### src/rtl/lf_pkg.sv
// Shared types and the Ladner-Fischer (G,P) combine operator.
package lf_pkg;

  typedef struct packed {
    logic g;
    logic p;
  } gp_t;

  function automatic gp_t lf_combine(gp_t hi, gp_t lo);
    gp_t r;
    r.g = hi.g | (hi.p & lo.g);
    r.p = hi.p & lo.p;
    return r;
  endfunction

endpackage

### src/rtl/lf_prefix_cell.sv
// One active prefix node: combinational (G,P) composition.
module lf_prefix_cell
  import lf_pkg::*;
(
  input  gp_t hi_i,
  input  gp_t lo_i,
  output gp_t gp_o
);

  assign gp_o = lf_combine(hi_i, lo_i);

endmodule

### src/rtl/lf_adder_pipe.sv
// Pipelined Ladner-Fischer adder/subtractor, one register per prefix level,
// valid/ready on both sides with a single global advance enable.
module lf_adder_pipe
  import lf_pkg::*;
#(
  parameter int WIDTH = 8,
  parameter int LOG2W = $clog2(WIDTH)
) (
  input  logic             clk,
  input  logic             rst,
  input  logic             in_valid,
  output logic             in_ready,
  input  logic [WIDTH-1:0] in_a,
  input  logic [WIDTH-1:0] in_b,
  input  logic             in_cin,
  input  logic             in_sub,
  output logic             out_valid,
  input  logic             out_ready,
  output logic [WIDTH-1:0] out_sum,
  output logic             out_cout,
  output logic             out_ovf
);

  localparam int L = LOG2W;

  logic en;

  logic [L:0][WIDTH-1:0] g_q, g_d;
  logic [L:0][WIDTH-1:0] p_q, p_d;
  logic [L:0][WIDTH-1:0] r_q, r_d;
  logic [L:0]            c_q, c_d;
  logic [L:0]            v_q, v_d;

  logic             out_valid_q;
  logic [WIDTH-1:0] sum_q, sum_d;
  logic             cout_q, ovf_q;
  logic             cout_d, ovf_d;

  logic [WIDTH-1:0] b_x, g0, p0;
  logic             c0;

  assign en       = !out_valid_q || out_ready;
  assign in_ready = en && !rst;

  assign b_x = in_b ^ {WIDTH{in_sub}};
  assign c0  = in_sub | in_cin;
  assign p0  = in_a ^ b_x;
  assign g0  = in_a & b_x;

  // Idle slots hold their old data so X inputs never enter the pipe.
  assign v_d[0] = in_valid;
  assign g_d[0] = in_valid ? {g0[WIDTH-1:1], g0[0] | (p0[0] & c0)} : g_q[0];
  assign p_d[0] = in_valid ? p0 : p_q[0];
  assign r_d[0] = in_valid ? p0 : r_q[0];
  assign c_d[0] = in_valid ? c0 : c_q[0];

  for (genvar k = 1; k <= L; k++) begin : g_lvl
    assign v_d[k] = v_q[k-1];
    assign r_d[k] = r_q[k-1];
    assign c_d[k] = c_q[k-1];
    for (genvar i = 0; i < WIDTH; i++) begin : g_bit
      if (((i >> (k-1)) & 1) == 1) begin : g_node
        localparam int J = ((i >> (k-1)) << (k-1)) - 1;
        gp_t hi, lo, o;
        assign hi.g = g_q[k-1][i];
        assign hi.p = p_q[k-1][i];
        assign lo.g = g_q[k-1][J];
        assign lo.p = p_q[k-1][J];
        lf_prefix_cell u_cell (
          .hi_i (hi),
          .lo_i (lo),
          .gp_o (o)
        );
        assign g_d[k][i] = o.g;
        assign p_d[k][i] = o.p;
      end else begin : g_pass
        assign g_d[k][i] = g_q[k-1][i];
        assign p_d[k][i] = p_q[k-1][i];
      end
    end
  end

  // Group propagate of the last level has no consumer.
  logic unused_p;
  assign unused_p = ^p_q[L];

  logic [WIDTH-1:0] carry;
  assign carry  = {g_q[L][WIDTH-2:0], c_q[L]};
  assign sum_d  = r_q[L] ^ carry;
  assign cout_d = g_q[L][WIDTH-1];
  assign ovf_d  = g_q[L][WIDTH-1] ^ carry[WIDTH-1];

  always_ff @(posedge clk or posedge rst) begin
    if (rst) begin
      v_q         <= '0;
      g_q         <= '0;
      p_q         <= '0;
      r_q         <= '0;
      c_q         <= '0;
      out_valid_q <= 1'b0;
      sum_q       <= '0;
      cout_q      <= 1'b0;
      ovf_q       <= 1'b0;
    end else if (en) begin
      v_q         <= v_d;
      g_q         <= g_d;
      p_q         <= p_d;
      r_q         <= r_d;
      c_q         <= c_d;
      out_valid_q <= v_q[L];
      if (v_q[L]) begin
        sum_q  <= sum_d;
        cout_q <= cout_d;
        ovf_q  <= ovf_d;
      end
    end
  end

  assign out_valid = out_valid_q;
  assign out_sum   = sum_q;
  assign out_cout  = cout_q;
  assign out_ovf   = ovf_q;

endmodule
### config.mk
export PLATFORM = ihp-sg13g2
export DESIGN_NAME = lf_adder_pipe
export DESIGN_NICKNAME = d
export VERILOG_FILES = /design/src/rtl/lf_pkg.sv /design/src/rtl/lf_prefix_cell.sv /design/src/rtl/lf_adder_pipe.sv
export SDC_FILE = /design/constraint.sdc
export NUM_CORES = 1
export LEC_CHECK = 0
export ABC_CLOCK_PERIOD_IN_PS = 3900
export BUFFER_PORTS_ARGS = -buffer_cell sg13g2_buf_4
export CORE_MARGIN = 30
export CORE_UTILIZATION = 30
export DETAILED_ROUTE_END_ITERATION = 6
export GPL_TIMING_DRIVEN = 0
export HOLD_SLACK_MARGIN = 0.1
export PLACE_DENSITY = 0.52
export SYNTH_ARGS = -nofsm -noshare
export SYNTH_HDL_FRONTEND = slang
export SYNTH_SLANG_ARGS = --single-unit
### constraint.sdc
create_clock -name clk -period 3.9 [get_ports clk]
set_clock_uncertainty 0.15 [all_clocks]
set_input_delay 0.195 -clock clk [delete_from_list [all_inputs] [get_ports clk]]
set_output_delay 0.195 -clock clk [all_outputs]
set_load 0.05 [all_outputs]
### ihp-sg13g2_excerpts/config.mk
# Excerpt of ihp-sg13g2/config.mk
# The design's config.mk overrides what is set with ?=.
export DONT_USE_CELLS += \
sg13g2_lgcp_1 \
sg13g2_sighold \
sg13g2_slgcp_1 \
sg13g2_dfrbp_2
export IO_PLACER_V ?= Metal2
export IO_PLACER_H ?= Metal3
export MIN_ROUTING_LAYER    ?= Metal2
export MAX_ROUTING_LAYER    ?= Metal5
### ihp-sg13g2_excerpts/tech.lef
# Excerpt of ihp-sg13g2/lef/sg13g2_tech.lef
LAYER Metal1
  TYPE ROUTING ;
  DIRECTION HORIZONTAL ;
  PITCH 0.42 ;
  WIDTH 0.16 ;
END Metal1
LAYER Metal2
  TYPE ROUTING ;
  DIRECTION VERTICAL ;
  PITCH 0.48 ;
  WIDTH 0.20 ;
END Metal2
LAYER Metal3
  TYPE ROUTING ;
  DIRECTION HORIZONTAL ;
  PITCH 0.42 ;
  WIDTH 0.20 ;
END Metal3
LAYER Metal4
  TYPE ROUTING ;
  DIRECTION VERTICAL ;
  PITCH 0.48 ;
  WIDTH 0.20 ;
END Metal4
LAYER Metal5
  TYPE ROUTING ;
  DIRECTION HORIZONTAL ;
  PITCH 0.42 ;
  WIDTH 0.20 ;
END Metal5
# Excerpt of ihp-sg13g2/lef/sg13g2_stdcell.lef
SITE CoreSite
  CLASS CORE ;
  SIZE 0.48 BY 3.78 ;
END CoreSite
### ihp-sg13g2_excerpts/setRC.tcl
# Excerpt of ihp-sg13g2/setRC.tcl
# kohm/um and pF/um, for estimates until the routed wires are extracted.
set_layer_rc -layer Metal2 -resistance 2.53519E-03 -capacitance 1.69121E-04
set_layer_rc -layer Metal3 -resistance 1.54329E-03 -capacitance 1.82832E-04
set_layer_rc -layer Metal4 -resistance 6.31424E-04 -capacitance 1.66454E-04
set_layer_rc -layer Metal5 -resistance 6.84051E-04 -capacitance 8.57431E-05
set_wire_rc -signal -resistance 2.07259E-03 -capacitance 1.73072E-04
set_wire_rc -clock -resistance 2.48603E-03 -capacitance 1.44812E-04
### ihp-sg13g2_excerpts/cells.lib
/* Parts of the Liberty data used for synthesis and timing (excerpt, values as in the source). It
   holds, for a selection of cell families, the type with the most total area after synthesis (run
   1). It also covers part of the worst setup path after synthesis (run 1). Delay tables are given
   for some arcs of that path, cut to the rows and columns near its slews and loads. Other cells,
   attributes and tables are omitted. */
/* ihp-sg13g2/lib/sg13g2_stdcell_typ_1p20V_25C.lib */
library (sg13g2_stdcell_typ_1p20V_25C) {
  delay_model : table_lookup;
  capacitive_load_unit (1,pf);
  leakage_power_unit : "1pW";
  time_unit : "1ns";
  voltage_unit : "1V";
  nom_temperature : 25;
  nom_voltage : 1.2;
  operating_conditions (sg13g2_stdcell_typ_1p20V_25C) {
    process : 1;
    temperature : 25;
    voltage : 1.2;
  }
  lu_table_template (TIMING_DELAY_7x7ds1) {
    variable_1 : input_net_transition;
    variable_2 : total_output_net_capacitance;
  }
  cell (sg13g2_buf_2) {
    area : 9.072;
    pin (X) {
      direction : "output";
      function : "A";
      max_capacitance : 0.6;
      timing () {
        related_pin : "A";
        timing_sense : positive_unate;
        timing_type : combinational;
        cell_fall (TIMING_DELAY_7x7ds1) {
          index_1 ("0.0186, 0.0966");
          index_2 ("0.001, 0.0468, 0.078");
          values ( \
            "0.0610477, 0.122568, 0.157706", \
            "0.0973287, 0.160149, 0.195372" \
          );
        }
      }
    }
    pin (A) {
      direction : "input";
      capacitance : 0.00261926;
    }
  }
  cell (sg13g2_buf_4) {
    area : 14.5152;
    pin (X) {
      direction : "output";
      function : "A";
      max_capacitance : 1.2;
      timing () {
        related_pin : "A";
        timing_sense : positive_unate;
        timing_type : combinational;
        cell_fall (TIMING_DELAY_7x7ds1) {
          index_1 ("0.0186, 0.0966, 0.174");
          index_2 ("0.001, 0.0936");
          values ( \
            "0.0624446, 0.126646", \
            "0.0998451, 0.165055", \
            "0.124525, 0.191821" \
          );
        }
      }
    }
    pin (A) {
      direction : "input";
      capacitance : 0.00370215;
    }
  }
  cell (sg13g2_dfrbpq_1) {
    area : 48.9888;
    cell_leakage_power : 510.516;
    pin (Q) {
      direction : "output";
      function : "IQ";
      max_capacitance : 0.3;
      timing () {
        related_pin : "CLK";
        timing_sense : non_unate;
        timing_type : rising_edge;
        cell_fall (TIMING_DELAY_7x7ds1) {
          index_1 ("0.0186, 0.0966");
          index_2 ("0.039, 0.0648");
          values ( \
            "0.243731, 0.300859", \
            "0.281603, 0.338701" \
          );
        }
      }
    }
    pin (CLK) {
      direction : "input";
      capacitance : 0.00276968;
    }
    pin (D) {
      direction : "input";
      capacitance : 0.00141962;
    }
    pin (RESET_B) {
      direction : "input";
      capacitance : 0.00508666;
    }
    ff (IQ,IQN) {
      clear : "RESET_B'";
      clocked_on : "CLK";
      next_state : "D";
    }
  }
  cell (sg13g2_mux2_1) {
    area : 18.144;
    cell_leakage_power : 246.339;
    pin (X) {
      direction : "output";
      function : "(!S*A0)+(S*A1)";
      max_capacitance : 0.3;
    }
    pin (A0) {
      direction : "input";
      capacitance : 0.00278055;
    }
    pin (A1) {
      direction : "input";
      capacitance : 0.00288461;
    }
    pin (S) {
      direction : "input";
      capacitance : 0.00505031;
    }
  }
  cell (sg13g2_nor2_1) {
    area : 7.2576;
    pin (Y) {
      direction : "output";
      function : "!(A+B)";
      max_capacitance : 0.3;
      timing () {
        related_pin : "B";
        timing_sense : negative_unate;
        timing_type : combinational;
        cell_rise (TIMING_DELAY_7x7ds1) {
          index_1 ("0.0186, 0.0966");
          index_2 ("0.039, 0.0648");
          values ( \
            "0.257977, 0.406183", \
            "0.293381, 0.442158" \
          );
        }
      }
    }
    pin (A) {
      direction : "input";
      capacitance : 0.00304068;
    }
    pin (B) {
      direction : "input";
      capacitance : 0.00291906;
    }
  }
  cell (sg13g2_nor2b_1) {
    area : 9.072;
    pin (Y) {
      direction : "output";
      function : "!(A+!B_N)";
      max_capacitance : 0.3;
      timing () {
        related_pin : "B_N";
        timing_sense : positive_unate;
        timing_type : combinational;
        cell_fall (TIMING_DELAY_7x7ds1) {
          index_1 ("0.0966, 0.174");
          index_2 ("0.001, 0.0234");
          values ( \
            "0.0923238, 0.147495", \
            "0.113054, 0.169206" \
          );
        }
      }
    }
    pin (A) {
      direction : "input";
      capacitance : 0.00292348;
    }
    pin (B_N) {
      direction : "input";
      capacitance : 0.00226593;
    }
  }
  cell (sg13g2_o21ai_1) {
    area : 9.072;
    cell_leakage_power : 126.64;
    pin (Y) {
      direction : "output";
      function : "!((A1+A2)*B1)";
      max_capacitance : 0.3;
    }
    pin (A1) {
      direction : "input";
      capacitance : 0.00337155;
    }
    pin (A2) {
      direction : "input";
      capacitance : 0.0033406;
    }
    pin (B1) {
      direction : "input";
      capacitance : 0.00320963;
    }
  }
}
**Word level (Yosys, flattened, before mapping)**

Cells that the tools add are included.

- Register bits after elaboration: 99
- Input port bits: 22
- Output and inout bits: 12
- Word-level logic and storage cells: 63

- Bitwise operators: 40
- Reductions and logical operators: 6

Operator list:

| kind | number |
|---|---|
| $xor 8x8->8 | 3 |
| $and 1x1->1 | 21 |
| $or 1x1->1 | 14 |
| $and 8x8->8 | 1 |
| $reduce_and 2->1 | 2 |
| $logic_not 1->1 | 2 |
| $logic_and 1x1->1 | 1 |
| $logic_or 1x1->1 | 1 |
| $xor 1x1->1 | 1 |

**Logic depth before layout (Yosys ltp)**

Gate-level depths: netlist (run 1).

- Depth after elaboration: 4
- Mapped depth: 6
- Mapped depth without buffers: 3

**Modules after synthesis**

A second synthesis (run 1) with hierarchy kept.

- Cells, all modules: 274
- Area, all modules: 7286.6 sq um

Modules (own cells, without submodules):

| module | times used | cells each | area an instance (sq um) | seq. area each (sq um) |
|---|---|---|---|---|
| lf_adder_pipe | 1 | 250 | 7025.3 | 4458.0 |
| lf_prefix_cell | 12 | 2 | 21.8 | 0.0 |

**Worst setup path after synthesis (run 1)**

No wires, ideal clock.

- Kind: register to output
- Start point: register out_valid_q (netlist: out_valid)
- End point: output in_ready
- Arrival time: 930 ps
- Required time: 3555 ps
- Slack: 2625 ps
- Stages on the path, launching flop included: 5
- Path buffers: 2
- Path through: dfrbpq_1 -> nor2b_1 -> buf_4 -> buf_2 -> nor2_1

- Longest elaborated chain between the ends: 3

Ends and longest elaborated chain:

| what | RTL line | source |
|---|---|---|
| start, declared | lf_adder_pipe.sv:34 | `logic out_valid_q;` |
| start signal, assigned | lf_adder_pipe.sv:110 | `out_valid_q <= v_q[L];` |
| $logic_not 1->1 | lf_adder_pipe.sv:42 | `assign en = !out_valid_q \|\| out_ready;` |
| $logic_or 1x1->1 | lf_adder_pipe.sv:42 |  |
| $logic_and 1x1->1 | lf_adder_pipe.sv:43 | `assign in_ready = en && !rst;` |
| end, declared | lf_adder_pipe.sv:12 | `output logic in_ready,` |

No other way between the ends.

**Final worst setup path (run 1)**

- Start point: register out_valid_q (netlist: out_valid)
- End point: register g_q (netlist bit g_d[8])

- Longest elaborated chain between the ends: 3

Ends and longest elaborated chain:

| what | RTL line | source |
|---|---|---|
| $logic_not 1->1 | lf_adder_pipe.sv:42 |  |
| $logic_or 1x1->1 | lf_adder_pipe.sv:42 |  |
| $reduce_and 2->1 (no source line) | n/a |  |
| end signal, assigned | lf_adder_pipe.sv:106 | `g_q <= g_d;` |
| end, declared | lf_adder_pipe.sv:28 | `logic [L:0][WIDTH-1:0] g_q, g_d;` |

No other way between the ends.
A chain may end at the register's enable or synchronous reset.

**Cells and area after synthesis (run 1), for the excerpt's cell types**

Cells by type:

| library cell | number | total area (sq um) |
|---|---|---|
| dfrbpq_1 | 89 | 4360.0 |
| mux2_1 | 59 | 1070.5 |
| o21ai_1 | 28 | 254.0 |
| buf_4 | 4 | 58.1 |
| buf_2 | 4 | 36.3 |
| nor2b_1 | 2 | 18.1 |
| nor2_1 | 2 | 14.5 |
| other types (14) | 96 | 1081.3 |
| total | 284 | 6892.9 |

**Cell delays on the worst setup path before layout (run 1)**

No wires, ideal clock.

- Kind: register to output
- Launch clock arrival: 0.0000 ns

Arcs:

| library cell | timing arc | transitions | slew at the input (ns) | fanout | output load (pF) | cell delay (ns) | arrival at the output (ns) |
|---|---|---|---|---|---|---|---|
| dfrbpq_1 | CLK -> Q | rise -> fall | 0.0000 | 3 | 0.0551 | 0.2704 | 0.2704 |
| nor2b_1 | B_N -> Y | fall -> fall | 0.1732 | 1 | 0.0036 | 0.1192 | 0.3897 |
| buf_4 | A -> X | fall -> fall | 0.0299 | 7 | 0.0305 | 0.0884 | 0.4780 |
| buf_2 | A -> X | fall -> fall | 0.0381 | 10 | 0.0320 | 0.1120 | 0.5900 |
| nor2_1 | B -> Y | fall -> rise | 0.0609 | 1 | 0.0500 | 0.3405 | 0.9305 |

- Arrival time: 0.9305 ns
- Required time: 3.5550 ns
- Slack: 2.6245 ns

==> flow_results.org, run 1 <==
** Logic synthesis
- Of the synthesized area, sequential elements account for 63.3%.
- Syn Inst Count :: 284
- For this run, the number of Yosys warnings is 1.
- A synthesized cell averages 24.3 µm².
- The synthesized netlist occupies a cell area of 6890 µm².
- Flip-flop and latch count after synthesis :: 89
- Summed over all instances, the cell type with the most area after synthesis is dfrbpq_1.
- Synthesis instantiated 21 different standard cells from the library.
- Top cells by area, synth :: dfrbpq_1 63%, mux2_1 16%, o21ai_1 3.7%
- The top cell type by area accounts for 63.3% of the synthesized area.
- When the netlist entered floorplanning its net count stood at 306.

** GRT
- Wire length of the first global-routing pass :: 18,400 µm
- Aggregate global-route resource usage :: 3.69%
- The number of antenna violations at the first check in global routing is 0.
- Via count of the first global-routing pass :: 2,726
- Entering global routing, the biggest net connects 17 pins.
- Residual overflow from global routing :: 0

** STA
- For the pin with the worst max-slew slack, the measured transition is 0.308 ns.
- Final critical delay including setup and external delays :: 1.85 ns
- Setup-violating endpoint count in the final report :: 0
- The number of max-fanout violations in the final report was 1.
- Number of max-slew violations in the final report :: 0
- Final hold viol count :: 0
- Max Fclk :: 540 MHz
- Setup repair after global routing left no endpoint under its margin.
- Final critical-path share of the clock period :: 47.5%
- Setup total negative slack on the finished layout was measured at 0 ns.
- Worst-case headroom to the max-slew limit :: 87.7%

** Placement
- Detailed placement ended at an HPWL of 8540 µm.
- Global placement routability congestion :: 0.495
- Including well taps, the total number of placed cells is 346.
- Port buffering added 33 buffers.

** Power
- Peak VDD IR :: 3280 µV
- Net Sw Power :: 0.000757 W
- Power density over the cells :: 410 nW/µm²
- The internal power of the cells totals 0.00286 W.
- Part of the power in combinational logic :: 21.2%
- The clock network is responsible for 24.7% of the overall power.
- Summing internal, switching and leakage power gives 0.00361 W.
- Switching part of the total :: 20.9%
- For this design the static power due to leakage is 956 nW.
- The share of total power dissipated in sequential elements is 54.1%.

** Setup path
- End of the worst register-to-register path :: g_d[8]
- Of all nets on the critical path, the largest fanout is 8.
- Critical Path End Type :: register
- Endpoint arrival time on the critical path :: 1.88 ns
- Crit path capture :: g_d[8]
- Startpoint type of the worst setup path :: register
- The worst setup path is of the reg -> reg kind.
- Worst endpoint required time :: 3.92 ns
- For flop-to-flop paths, the worst setup slack is 2.05 ns.
- For the worst flop-to-flop path, the logic depth is 9.
- In this run the worst setup path begins at out_valid.
- Crit Reg-Reg Startpoint :: out_valid

** Clocking
- Total CTS buffers :: 17
- TritonCTS built the clock tree.
- Clock latency reported for the late side of the worst-skew pair :: 0.29 ns
- Cts repair resizes :: 0
- The longest clock path from root to sink contains 2 buffers.
- Total clock sinks :: 89
- H-tree Lvls :: 4
- In this run the clock root is driven by a buf_8.
- Clock-pin slew was measured on the worst setup and hold paths at 0.03 ns.

** Floorplan
- The floorplan step defined a core boundary enclosing 22,900 µm².
- Horizontal die dimension :: 212 µm
- For this floorplan the total number of well-tap instances is 0.
- The floorplan step defined a die boundary enclosing 44,800 µm².
- Row Count :: 40
- Initial cell density of the core :: 30.2%
- For this design the top-level I/O count stands at 34.
- The die is 212 µm tall.

** Worst hold path
- In this run the worst hold path is classified as reg -> reg.

** Outcome
- Violations in the final reports :: fanout limit
- The run finished, with violations left.

** Routing
- The first TritonRoute pass finished after 4 iterations.
- The detailed router finished its first iteration with 88 violations.
- Number of nets with antenna violations after detailed routing :: 0
- In the routed design, unresolved DRC markers number 0.
- After detailed routing, the average wire length per cell comes to 28.6 µm.
- Detailed routing inserted a total of 2,325 vias.
- Via count normalized by instance count :: 5.86
- Detailed-route wire length :: 11,300 µm

** Finish
- Antenna Diode Count :: 0
- Fin nets :: 414
- Ratio of cells with drive above 1 in the final layout :: 16.9%
- Relative to the synthesized area, the layout overhead comes to 27.8%.
- Fin cells :: 397

** Flow run
- Max-cap violations in this run came to 0.
-- flip-flops by register name, summed over array words and instances (netlist names), 3 cells and up --
register               flops
carry                      7
c_q                        4
r_q                        8
v_q                        4
p_d                        3
out_sum                    8
g_lvl.g_bit.g_node.hi     20
g_d                       12
r_d                       18
-- worst max-delay path, cell delays in order, from the launching register on --
cell and delay, ns:
dfrbpq_1 0.19, nand2b_1 0.09, buf_8 0.10, nand2_2 0.04, buf_8 0.07, buf_1 0.26, buf_16 0.15, buf_1 0.19
a22oi_1 0.11, dlygate4sd3_1 0.39
-- how the worst min path moves through the flow --
stage,depth (start not counted),slack (ns),to,start
4_1_cts,4,0.13,r_d[11],in_b[3]
3_5_place_dp,2,0.13,g_lvl[3].g_bit[5].g_node.hi[0],g_lvl[3].g_bit[5].g_node.hi[0]
3_3_place_gp,2,0.12,g_lvl[3].g_bit[5].g_node.hi[0],g_lvl[3].g_bit[5].g_node.hi[0]
6_report,2,0.13,g_lvl[3].g_bit[5].g_node.hi[0],g_lvl[3].g_bit[5].g_node.hi[0]
2_1_floorplan,2,0.11,g_d[26],g_d[26]
5_1_grt,2,0.15,g_lvl[3].g_bit[5].g_node.hi[0],g_lvl[3].g_bit[5].g_node.hi[0]
-- power groups by stage --
stage / Sequential (W) / Clock, W / Combinational, W
finish: 0.00196 / 0.000892 / 0.000765
global route: 0.00200 / 0.000938 / 0.000839
CTS: 0.00197 / 0.000909 / 0.000779
detailed placement: 0.00198 / 0 / 0.000751
global placement: 0.00198 / 0 / 0.000727
floorplan: 0.00201 / 0 / 0.000474
-- layout by cell type (no fill, tap or decap) --
cell type | synthesis | layout
a21oi_1 | 12 | 12
buf_16 | 1 | 17
nor4_1 | 5 | 5
xnor2_1 | 12 | 12
nand2_1 | 17 | 17
buf_1 | 0 | 29
a22oi_1 | 1 | 1
buf_2 | 4 | 4
o21ai_1 | 28 | 28
nand3_1 | 5 | 5
dlygate4sd3_1 | 0 | 27
xor2_1 | 13 | 13
buf_8 | 6 | 7
buf_4 | 4 | 37
nor3_1 | 1 | 1
nand2_2 | 2 | 2
dfrbpq_1 | 89 | 89
nor2_1 | 2 | 2
a21o_1 | 5 | 5
inv_1 | 14 | 21
mux2_1 | 59 | 59
nand2b_1 | 2 | 2
nor2b_1 | 2 | 2
-- timing repair --
| item | 4_1_cts | 5_1_grt |
|---|---|---|
| setup buffers | 0 | 0 |
| hold endpoints to repair | 17 | 0 |
| hold buffers | 27 | 0 |
-- cells in the mapped netlist --
| master | instances |
|---|---|
| nor4_1 | 5 |
| a21oi_1 | 12 |
| a22oi_1 | 1 |
| nand2_2 | 2 |
| o21ai_1 | 28 |
| nor3_1 | 1 |
| buf_16 | 1 |
| nand3_1 | 5 |
| xnor2_1 | 12 |
| a21o_1 | 5 |
| dfrbpq_1 | 89 |
| inv_1 | 14 |
| nand2b_1 | 2 |
| buf_8 | 6 |
| buf_4 | 4 |
| nor2b_1 | 2 |
| nand2_1 | 17 |
| nor2_1 | 2 |
| xor2_1 | 13 |
| buf_2 | 4 |
| mux2_1 | 59 |
-- per-stage QoR --
| step | util [%] | cell area, µm² | setup slack, ns | hold WS, ns |
|---|---|---|---|---|
| after detailed placement | 33.2 | 7580 | 2.30 | 0.127 |
| after floorplan | - | 6890 | 1.81 | 0.112 |
| final | 38.5 | 8810 | 2.05 | 0.133 |
| after global placement | 32.2 | 7370 | 1.18 | 0.122 |
| after global routing | 38.5 | 8810 | 1.91 | 0.147 |
| after CTS | 38.5 | 8810 | 2.04 | 0.125 |
-- kinds of logic after synthesis --
kind of cell / share of synthesized area (%)
buffers and inverters: 5.19
AND/OR/NAND/NOR: 4.42
flip-flops: 63.3
multiplexers: 15.5
AO/OA/AOI/OAI: 6.34
XOR/XNOR: 5.26
-- routing by layer --
layer,GRT usage (%),vias up,wire length [µm]
Metal1,-,1280,-
Metal2,8.81,1043,5960
Metal3,6.23,2,5360
Metal4,0,0,18
Metal5,0,-,0
-- layout make-up --
cell class | count | area [µm²]
sequential | 89 | 4360
timing repair buffer | 89 | 1130
fill | 1364 | 14100
clock inverter | 7 | 38.1
buffer | 15 | 281
clock buffer | 17 | 749
inverter | 14 | 76.2
multi-input combinational | 166 | 2180
No activity file was read; power rests on OpenSTA's default activity.
==> run 2: changes to the inputs <==
Settings changed: ABC_CLOCK_PERIOD_IN_PS 3900 to 1700, PLACE_DENSITY 0.52 to 0.54.
Clock period 3.9 ns to 1.7 ns, I/O delays scaled along.
==> run 2 against run 1 <==
The flow still finishes with violations (fanout limit); die area did not move; critical path depth rose by 1; via count rose by 1.8%; clock power rose by 130%; worst hold slack improved by 0.0027 ns; largest cell class unchanged; largest power group unchanged.
==> flow_results.org, run 2 (synthesis gave the netlist of run 1 again) <==
** Outcome
- Run status :: finished with violations
- Violations in the final reports :: fanout limit

** Finish
- Registers take 4360 µm².
- Post-Layout Inst Area :: 8850 µm²
- The filler cells instantiated in the layout total 1,351.
- For this run, the post-layout net count is 416.
- Most frequent standard cell in the layout excluding fill and tap cells :: dfrbpq_1
- Commonest non-fill, non-tap cells in the layout :: 89 x dfrbpq_1, 59 x mux2_1, 37 x buf_4
- Relative to the synthesized area, the layout overhead comes to 28.3%.
- The register with the most flip-flops in the layout has 20 of them.
- Cells with a size suffix above 1 make up 17.0% of the layout.
- Summing all multi-input logic gate instances after layout gives 2180 µm².
- Antenna Diode Count :: 0

** Clocking
- Total CTS buffers :: 17
- The longest clock path from root to sink contains 2 buffers.
- Clock tree synthesis selected as its root buffer the cell buf_8.
- The H-tree generated during clock tree synthesis spans 4 levels.
- Clock tree from TritonCTS :: built
- Total clock sinks :: 89
- Hold_buf cts :: 29
- Clock Pin Slew Worst Setup and Hold Paths :: 0.03 ns
- Number of buffers added for setup after CTS :: 0
- Clock latency reported for the late side of the worst-skew pair :: 0.30 ns
- Once the clock tree was built, the resizer swapped 0 gates to a different size.

** Setup path
- Together, buffers and inverters on the worst path number 7.
- On the critical path the largest part of the delay comes from buffers and inverters.
- For the worst setup path, the data required time is 1.72 ns.
- Series of cell instances along the critical path :: dlygate4sd3_1 -> buf_4 -> nand2b_1 -> buf_8 -> nand2_2 -> buf_8 -> buf_1 -> buf_16 -> buf_1 -> a21o_1
- The largest single stage delay on the critical path is 0.36 ns.
- The critical path is of the in -> reg type.
- Startpoint type of the worst setup path :: input port
- Crit-path max FO :: 8
- Crit path from :: out_ready
- The slowest stage of the critical path belongs to the cell dlygate4sd3_1.
- Crit Reg-Reg Startpoint :: out_valid
- STA puts the critical path data arrival time at 1.58 ns.
- Critical Path End Type :: register

** Placement
- Area post-placement :: 7580 µm²
- The congestion estimate from routability-driven global placement came to 0.502.
- The count of buffers added on input and output ports is 33.
- HPWL Detailed :: 8530 µm

** Floorplan
- Row Count :: 40
- Height of the die :: 212 µm
- Tap cells :: 0
- The floorplan step set the die width to 212 µm.
- For this configuration, the core starts out at a cell density of 30.2%.
- The die covers 44,800 µm².
- 34 I/O pins were placed.
- Core Area :: 22,900 µm²

** Power
- The internal power of the cells totals 0.00654 W.
- Part of the power in combinational logic :: 21.1%
- IR analysis of the VDD net gives a maximum drop of 10,200 µV.
- Power density over the cells :: 938 nW/µm²
- Net switching is 21.1% of the power.
- Leak Pwr :: 954 nW
- Sequential group share of total power :: 54.1%
- For this design the total switching power over the nets is 0.00175 W.
- The clock network burns 24.8% of the power.

** Worst hold path
- Source of the worst hold timing path :: g_lvl[3].g_bit[6].g_node.hi[1]
- Path category of the worst min-delay check :: reg -> reg

** Flow run
- Max_cap viols :: 0

** STA
- In the final timing run, aggregate negative setup slack is 0 ns.
- For the pin with the worst max-slew slack, the measured transition is 0.311 ns.
- Max-fanout violation count :: 1
- Unrepaired setup endpoints after global routing :: no
- Measured against its own limit, the worst slew margin works out to 87.6%.
- Setup violations remaining at the end of the flow were counted as 0.
- Derived from the worst setup path, the maximum achievable clock frequency is 642 MHz.
- The number of hold violations in the final report is 0.
- Final critical delay including setup and external delays :: 1.56 ns
- The number of max-slew violations in the final report came to 0.
- Fin Hold WS :: 0.136 ns
- Final critical-path share of the clock period :: 91.6%

** Routing
- The detail route stage leaves a number of antenna-violating nets equal to 0.
- Number of iterations in the first detailed-routing pass :: 4
- DRC violations left :: 0
- For this block, the via count after detailed routing is 2,368.
- Detailed-route wire length :: 11,500 µm
- Average detailed-routed wire length per instance :: 28.8 µm
- Number of violations reported at the end of detailed-routing iteration 0 :: 87
- Via count normalized by instance count :: 5.93

** GRT
- After global routing, the most crowded layer is Metal2.
- Pin count of the biggest net entering global routing :: 17
- The number of global-route vias before repair is 2,763.
- Summed over all layers, the global routing overflow is 0.
- GRT Metal4 Usage :: 0%
- Number of antenna violations at the first check in global routing :: 0
- Global routing used 3.67% of the available tracks across all layers.
- GR Util Metal2 :: 8.52%
- Wire length of the first global-routing pass :: 18,400 µm
- Metal3 global-route usage :: 6.37%
==> run 2: cell types whose count changed in the layout (fill, tap and decap cells not counted), sizes merged <==
cell	before	now
dlygate4sd3	27	29
==> run 2: metal layers <==
layer	up-vias	wire length, µm
Metal1	1277	-
Metal2	1074	5890
Metal3	17	5520
Metal4	0	90
Metal5	-	0
==> run 2: power by group through the flow <==
stage / sequential, W / combinational (W) / clock [W]
2_1_floorplan: 0.00461 / 0.00109 / 0
3_3_place_gp: 0.00452 / 0.00167 / 0
3_5_place_dp: 0.00453 / 0.00173 / 0
4_1_cts: 0.00451 / 0.00178 / 0.00209
5_1_grt: 0.00459 / 0.00191 / 0.00217
6_report: 0.00449 / 0.00175 / 0.00205
==> run 2: worst paths after layout <==
path,end,cells past startpoint,slack (ns)
min in group asynchronous,r_d[29],4,0.40
setup / recovery,g_d[12],10,0.14
hold reg to reg,g_lvl[3].g_bit[6].g_node.hi[1],2,0.14
setup reg to reg,g_d[12],8,0.20
max in group asynchronous,carry[1],6,0.35
hold / removal,g_lvl[3].g_bit[6].g_node.hi[1],2,0.14
==> run 2: area by class of cell <==
| class | count | share of cell area (%) |
|---|---|---|
| clock buffer | 17 | 8.47 |
| clock inverter | 7 | 0.431 |
| sequential | 89 | 49.3 |
| timing repair buffer | 91 | 13.1 |
| inverter | 14 | 0.882 |
| multi-input combinational | 166 | 24.6 |
| buffer | 15 | 3.18 |
==> run 2: worst register-to-register path, stage delays in order, from the launching register on <==
cell	delay [ns]
dfrbpq_1	0.19
nand2b_1	0.09
buf_8	0.10
nand2_2	0.04
buf_8	0.07
buf_1	0.26
buf_16	0.15
buf_1	0.18
a21o_1	0.15
==> run 2: per-stage QoR <==
step	total power (W)	worst slack (ns)	instances	util, %
floorplan	0.00570	0.481	284	-
global placement	0.00619	0.0913	317	32.3
detailed placement	0.00626	0.192	346	33.2
CTS	0.00839	0.140	399	38.7
global route	0.00867	0.0326	399	38.7
finish	0.00829	0.144	399	38.7
==> run 3: changes to the inputs <==
Settings changed: ABC_CLOCK_PERIOD_IN_PS 1700 to 1900, PLACE_DENSITY 0.54 to 0.52.
Clock period 1.7 ns to 1.9 ns, I/O delays scaled along.
==> run 3 against run 2 <==
The flow still finishes with violations (fanout limit); register-to-register slack is essentially flat; routed wire length is 2.0% higher; sequential share of layout area fell by 0.55 points; first-iteration DRC count decreased by 29%; largest power group unchanged; global-route usage is 0.062 points higher; via count decreased by 1.3%; die area unchanged; cell count up 1.5%; count of clock-buffer cells in the layout did not move; clock power down 10%.
==> flow_results.org, run 3 (synthesis gave the netlist of run 1 again) <==
** Outcome
- Run status :: finished with violations
- Violations in the final reports :: fanout limit

** Power
- Internal power :: 0.00589 W
- Net Sw Power :: 0.00157 W
- Of the total power, the share spent switching nets is 21.0%.
- The share of total power dissipated in sequential elements is 53.9%.
- Leak Pwr :: 945 nW
- Power spread over the standard cell area amounts to 833 nW/µm².
- Part of the power in combinational logic :: 21.4%
- VDD sags by at most 7940 µV.
- Per report_power, the clock group accounts for 24.7% of the total.

** Routing
- DR vias :: 2,338
- Dividing the detail-routed via count by the number of cells gives 5.77.
- After detailed routing, the total wire length is 11,700 µm.
- After detailed routing, the average wire length per cell comes to 29.0 µm.
- DRC violations left :: 0
- Number of iterations in the first detailed-routing pass :: 4
- Number of nets with antenna violations after detailed routing :: 0
- The first routing iteration left 62 violations.

** Floorplan
- Core Area :: 22,900 µm²
- For this configuration, the core starts out at a cell density of 30.2%.
- Height of the die :: 212 µm
- In this run the core area contains 40 standard-cell rows.
- Die ar. :: 44,800 µm²
- The die is 212 µm wide.
- The flow inserted 0 tap cells.
- During I/O placement, the number of pins put on the boundary was 34.

** GRT
- Aggregate global-route resource usage :: 3.73%
- Summed over all layers, the global routing overflow is 0.
- Number of antenna violations at the first check in global routing :: 0
- The first global-routing pass estimated 18,700 µm of wire.
- The number of global-route vias before repair came to 2,720.
- Entering global routing, the biggest net connects 17 pins.

** STA
- The number of max-fanout violations in the final report came to 1.
- Worst-case headroom to the max-slew limit :: 89.1%
- Final hold viol count :: 0
- Summed over all failing endpoints, the final setup total negative slack is 0 ns.
- Number of max-slew violations in the final report :: 0
- Setup-violating endpoint count in the final report :: 0
- For this run, the top clock speed supported by timing is 585 MHz.
- Unrepaired setup endpoints after global routing :: no
- Subtracting the final worst setup slack from the clock period gives 1.71 ns.
- Dividing the final minimum period by the clock period gives 89.9%.
- For the pin with the worst max-slew slack, the measured transition is 0.274 ns.

** Finish
- 0 antenna diodes ended up in the layout.
- The library cell used most frequently in the layout, excluding fill and tap cells, is dfrbpq_1.
- Synthesis-to-layout area growth :: 29.8%
- Ratio of cells with drive above 1 in the final layout :: 17.0%
- After the last flow step, the layout net total stands at 422.
- In the layout the commonest cells are 89 x dfrbpq_1, 59 x mux2_1, 37 x buf_4.
- Flip-flop count of the largest register, all copies and words added :: 20
- With fillers left out, the area of the finished cells amounts to 8940 µm².

** Clocking
- The longest clock path from root to sink contains 2 buffers.
- After clock tree synthesis, the clock-pin slew on the worst setup and hold paths is 0.03 ns.
- The cell sitting at the root of the clock tree is a buf_8.
- The number of clock buffers added by TritonCTS is 17.
- Clock tree synthesis found a total of 89 sinks.
- The clock reaches the later pin of the worst-skew pair after 0.29 ns.
- TritonCTS built the clock tree.
- In this run the number of H-tree levels came out at 4.

** Worst hold path
- Path category of the worst min-delay check :: in -> reg
- Source of the worst hold timing path :: out_ready

** Placement
- Once placement finished, the instance area stood at 7580 µm².
- HPWL Detailed :: 8660 µm
- The congestion estimate from routability-driven global placement came to 0.495.
- Number of I/O port buffers :: 33

** Setup path
- In this run the worst path has a maximum fanout of 8.
- Worst endpoint required time :: 1.93 ns
- STA classifies the critical path startpoint as a register.
- Critical Path End Type :: register
- The critical path starts at out_valid.
- The startpoint identified for the worst register-to-register timing path is out_valid.
- The worst setup path is of the reg -> reg kind.
- Endpoint arrival time on the critical path :: 1.73 ns

** Flow run
- The tool flagged a number of max-cap violations equal to 0.
## run 3: area by class of cell
class / instances / area [µm²]
plain buffers: 15 / 281
clock buffers: 17 / 749
clock inverters: 7 / 38.1
fillers: 1369 / 13900
inverters: 14 / 78.0
multi-input cells: 166 / 2180
flip-flops and latches: 89 / 4360
repair buffers: 97 / 1260
## run 3: worst paths after layout
check                           endpoint  slack [ns]  depth (start not counted)
worst max-delay path              g_d[8]        0.19                          9
max in group asynchronous        g_d[25]        0.46                          6
min in group asynchronous        r_q[28]        0.48                          4
worst min register to register   g_d[26]        0.14                          2
worst max register to register    g_d[8]        0.19                          9
worst min-delay path             r_q[31]        0.12                          5
## run 3: worst max-delay path: stages, from the launching register on
cell and delay [ns]:
dfrbpq_1 0.19, nand2b_1 0.09, buf_8 0.10, nand2_2 0.04, buf_8 0.07, buf_2 0.16
buf_16 0.12, buf_1 0.18, a22oi_1 0.11, dlygate4sd3_1 0.39
## run 3: metrics by stage
step | instances | hold WS (ns) | setup WS, ns | utilization, % | power [W]
3_3_place_gp | 317 | 0.122 | 0.291 | 32.3 | 0.00554
4_1_cts | 405 | 0.110 | 0.0220 | 39.1 | 0.00754
2_1_floorplan | 284 | 0.0501 | 0.671 | - | 0.00510
6_report | 405 | 0.121 | 0.191 | 39.1 | 0.00745
3_5_place_dp | 346 | 0.128 | 0.381 | 33.2 | 0.00560
5_1_grt | 405 | 0.117 | 0.0732 | 39.1 | 0.00778
## run 3: power groups by stage
| stage | clock network, W | logic (W) | registers (W) |
|---|---|---|---|
| after floorplan | 0 | 0.000974 | 0.00412 |
| after global placement | 0 | 0.00149 | 0.00405 |
| after detailed placement | 0 | 0.00154 | 0.00406 |
| after CTS | 0.00187 | 0.00163 | 0.00404 |
| after global routing | 0.00193 | 0.00174 | 0.00411 |
| final | 0.00184 | 0.00159 | 0.00402 |
## run 3: timing repair
item / 4_1_cts / 5_1_grt
hold buffers: 35 / 0
resized for setup: 0 / 1
endpoints found under the hold margin: 31 / 0
setup buffers: 0 / 0
setup endpoints to repair: 0 / 1
## run 3: per-layer routing
metal   track usage, %  routed length (µm)
Metal5               0                  11
Metal4               0                  70
Metal3            6.10                5330
Metal2            9.16                6320
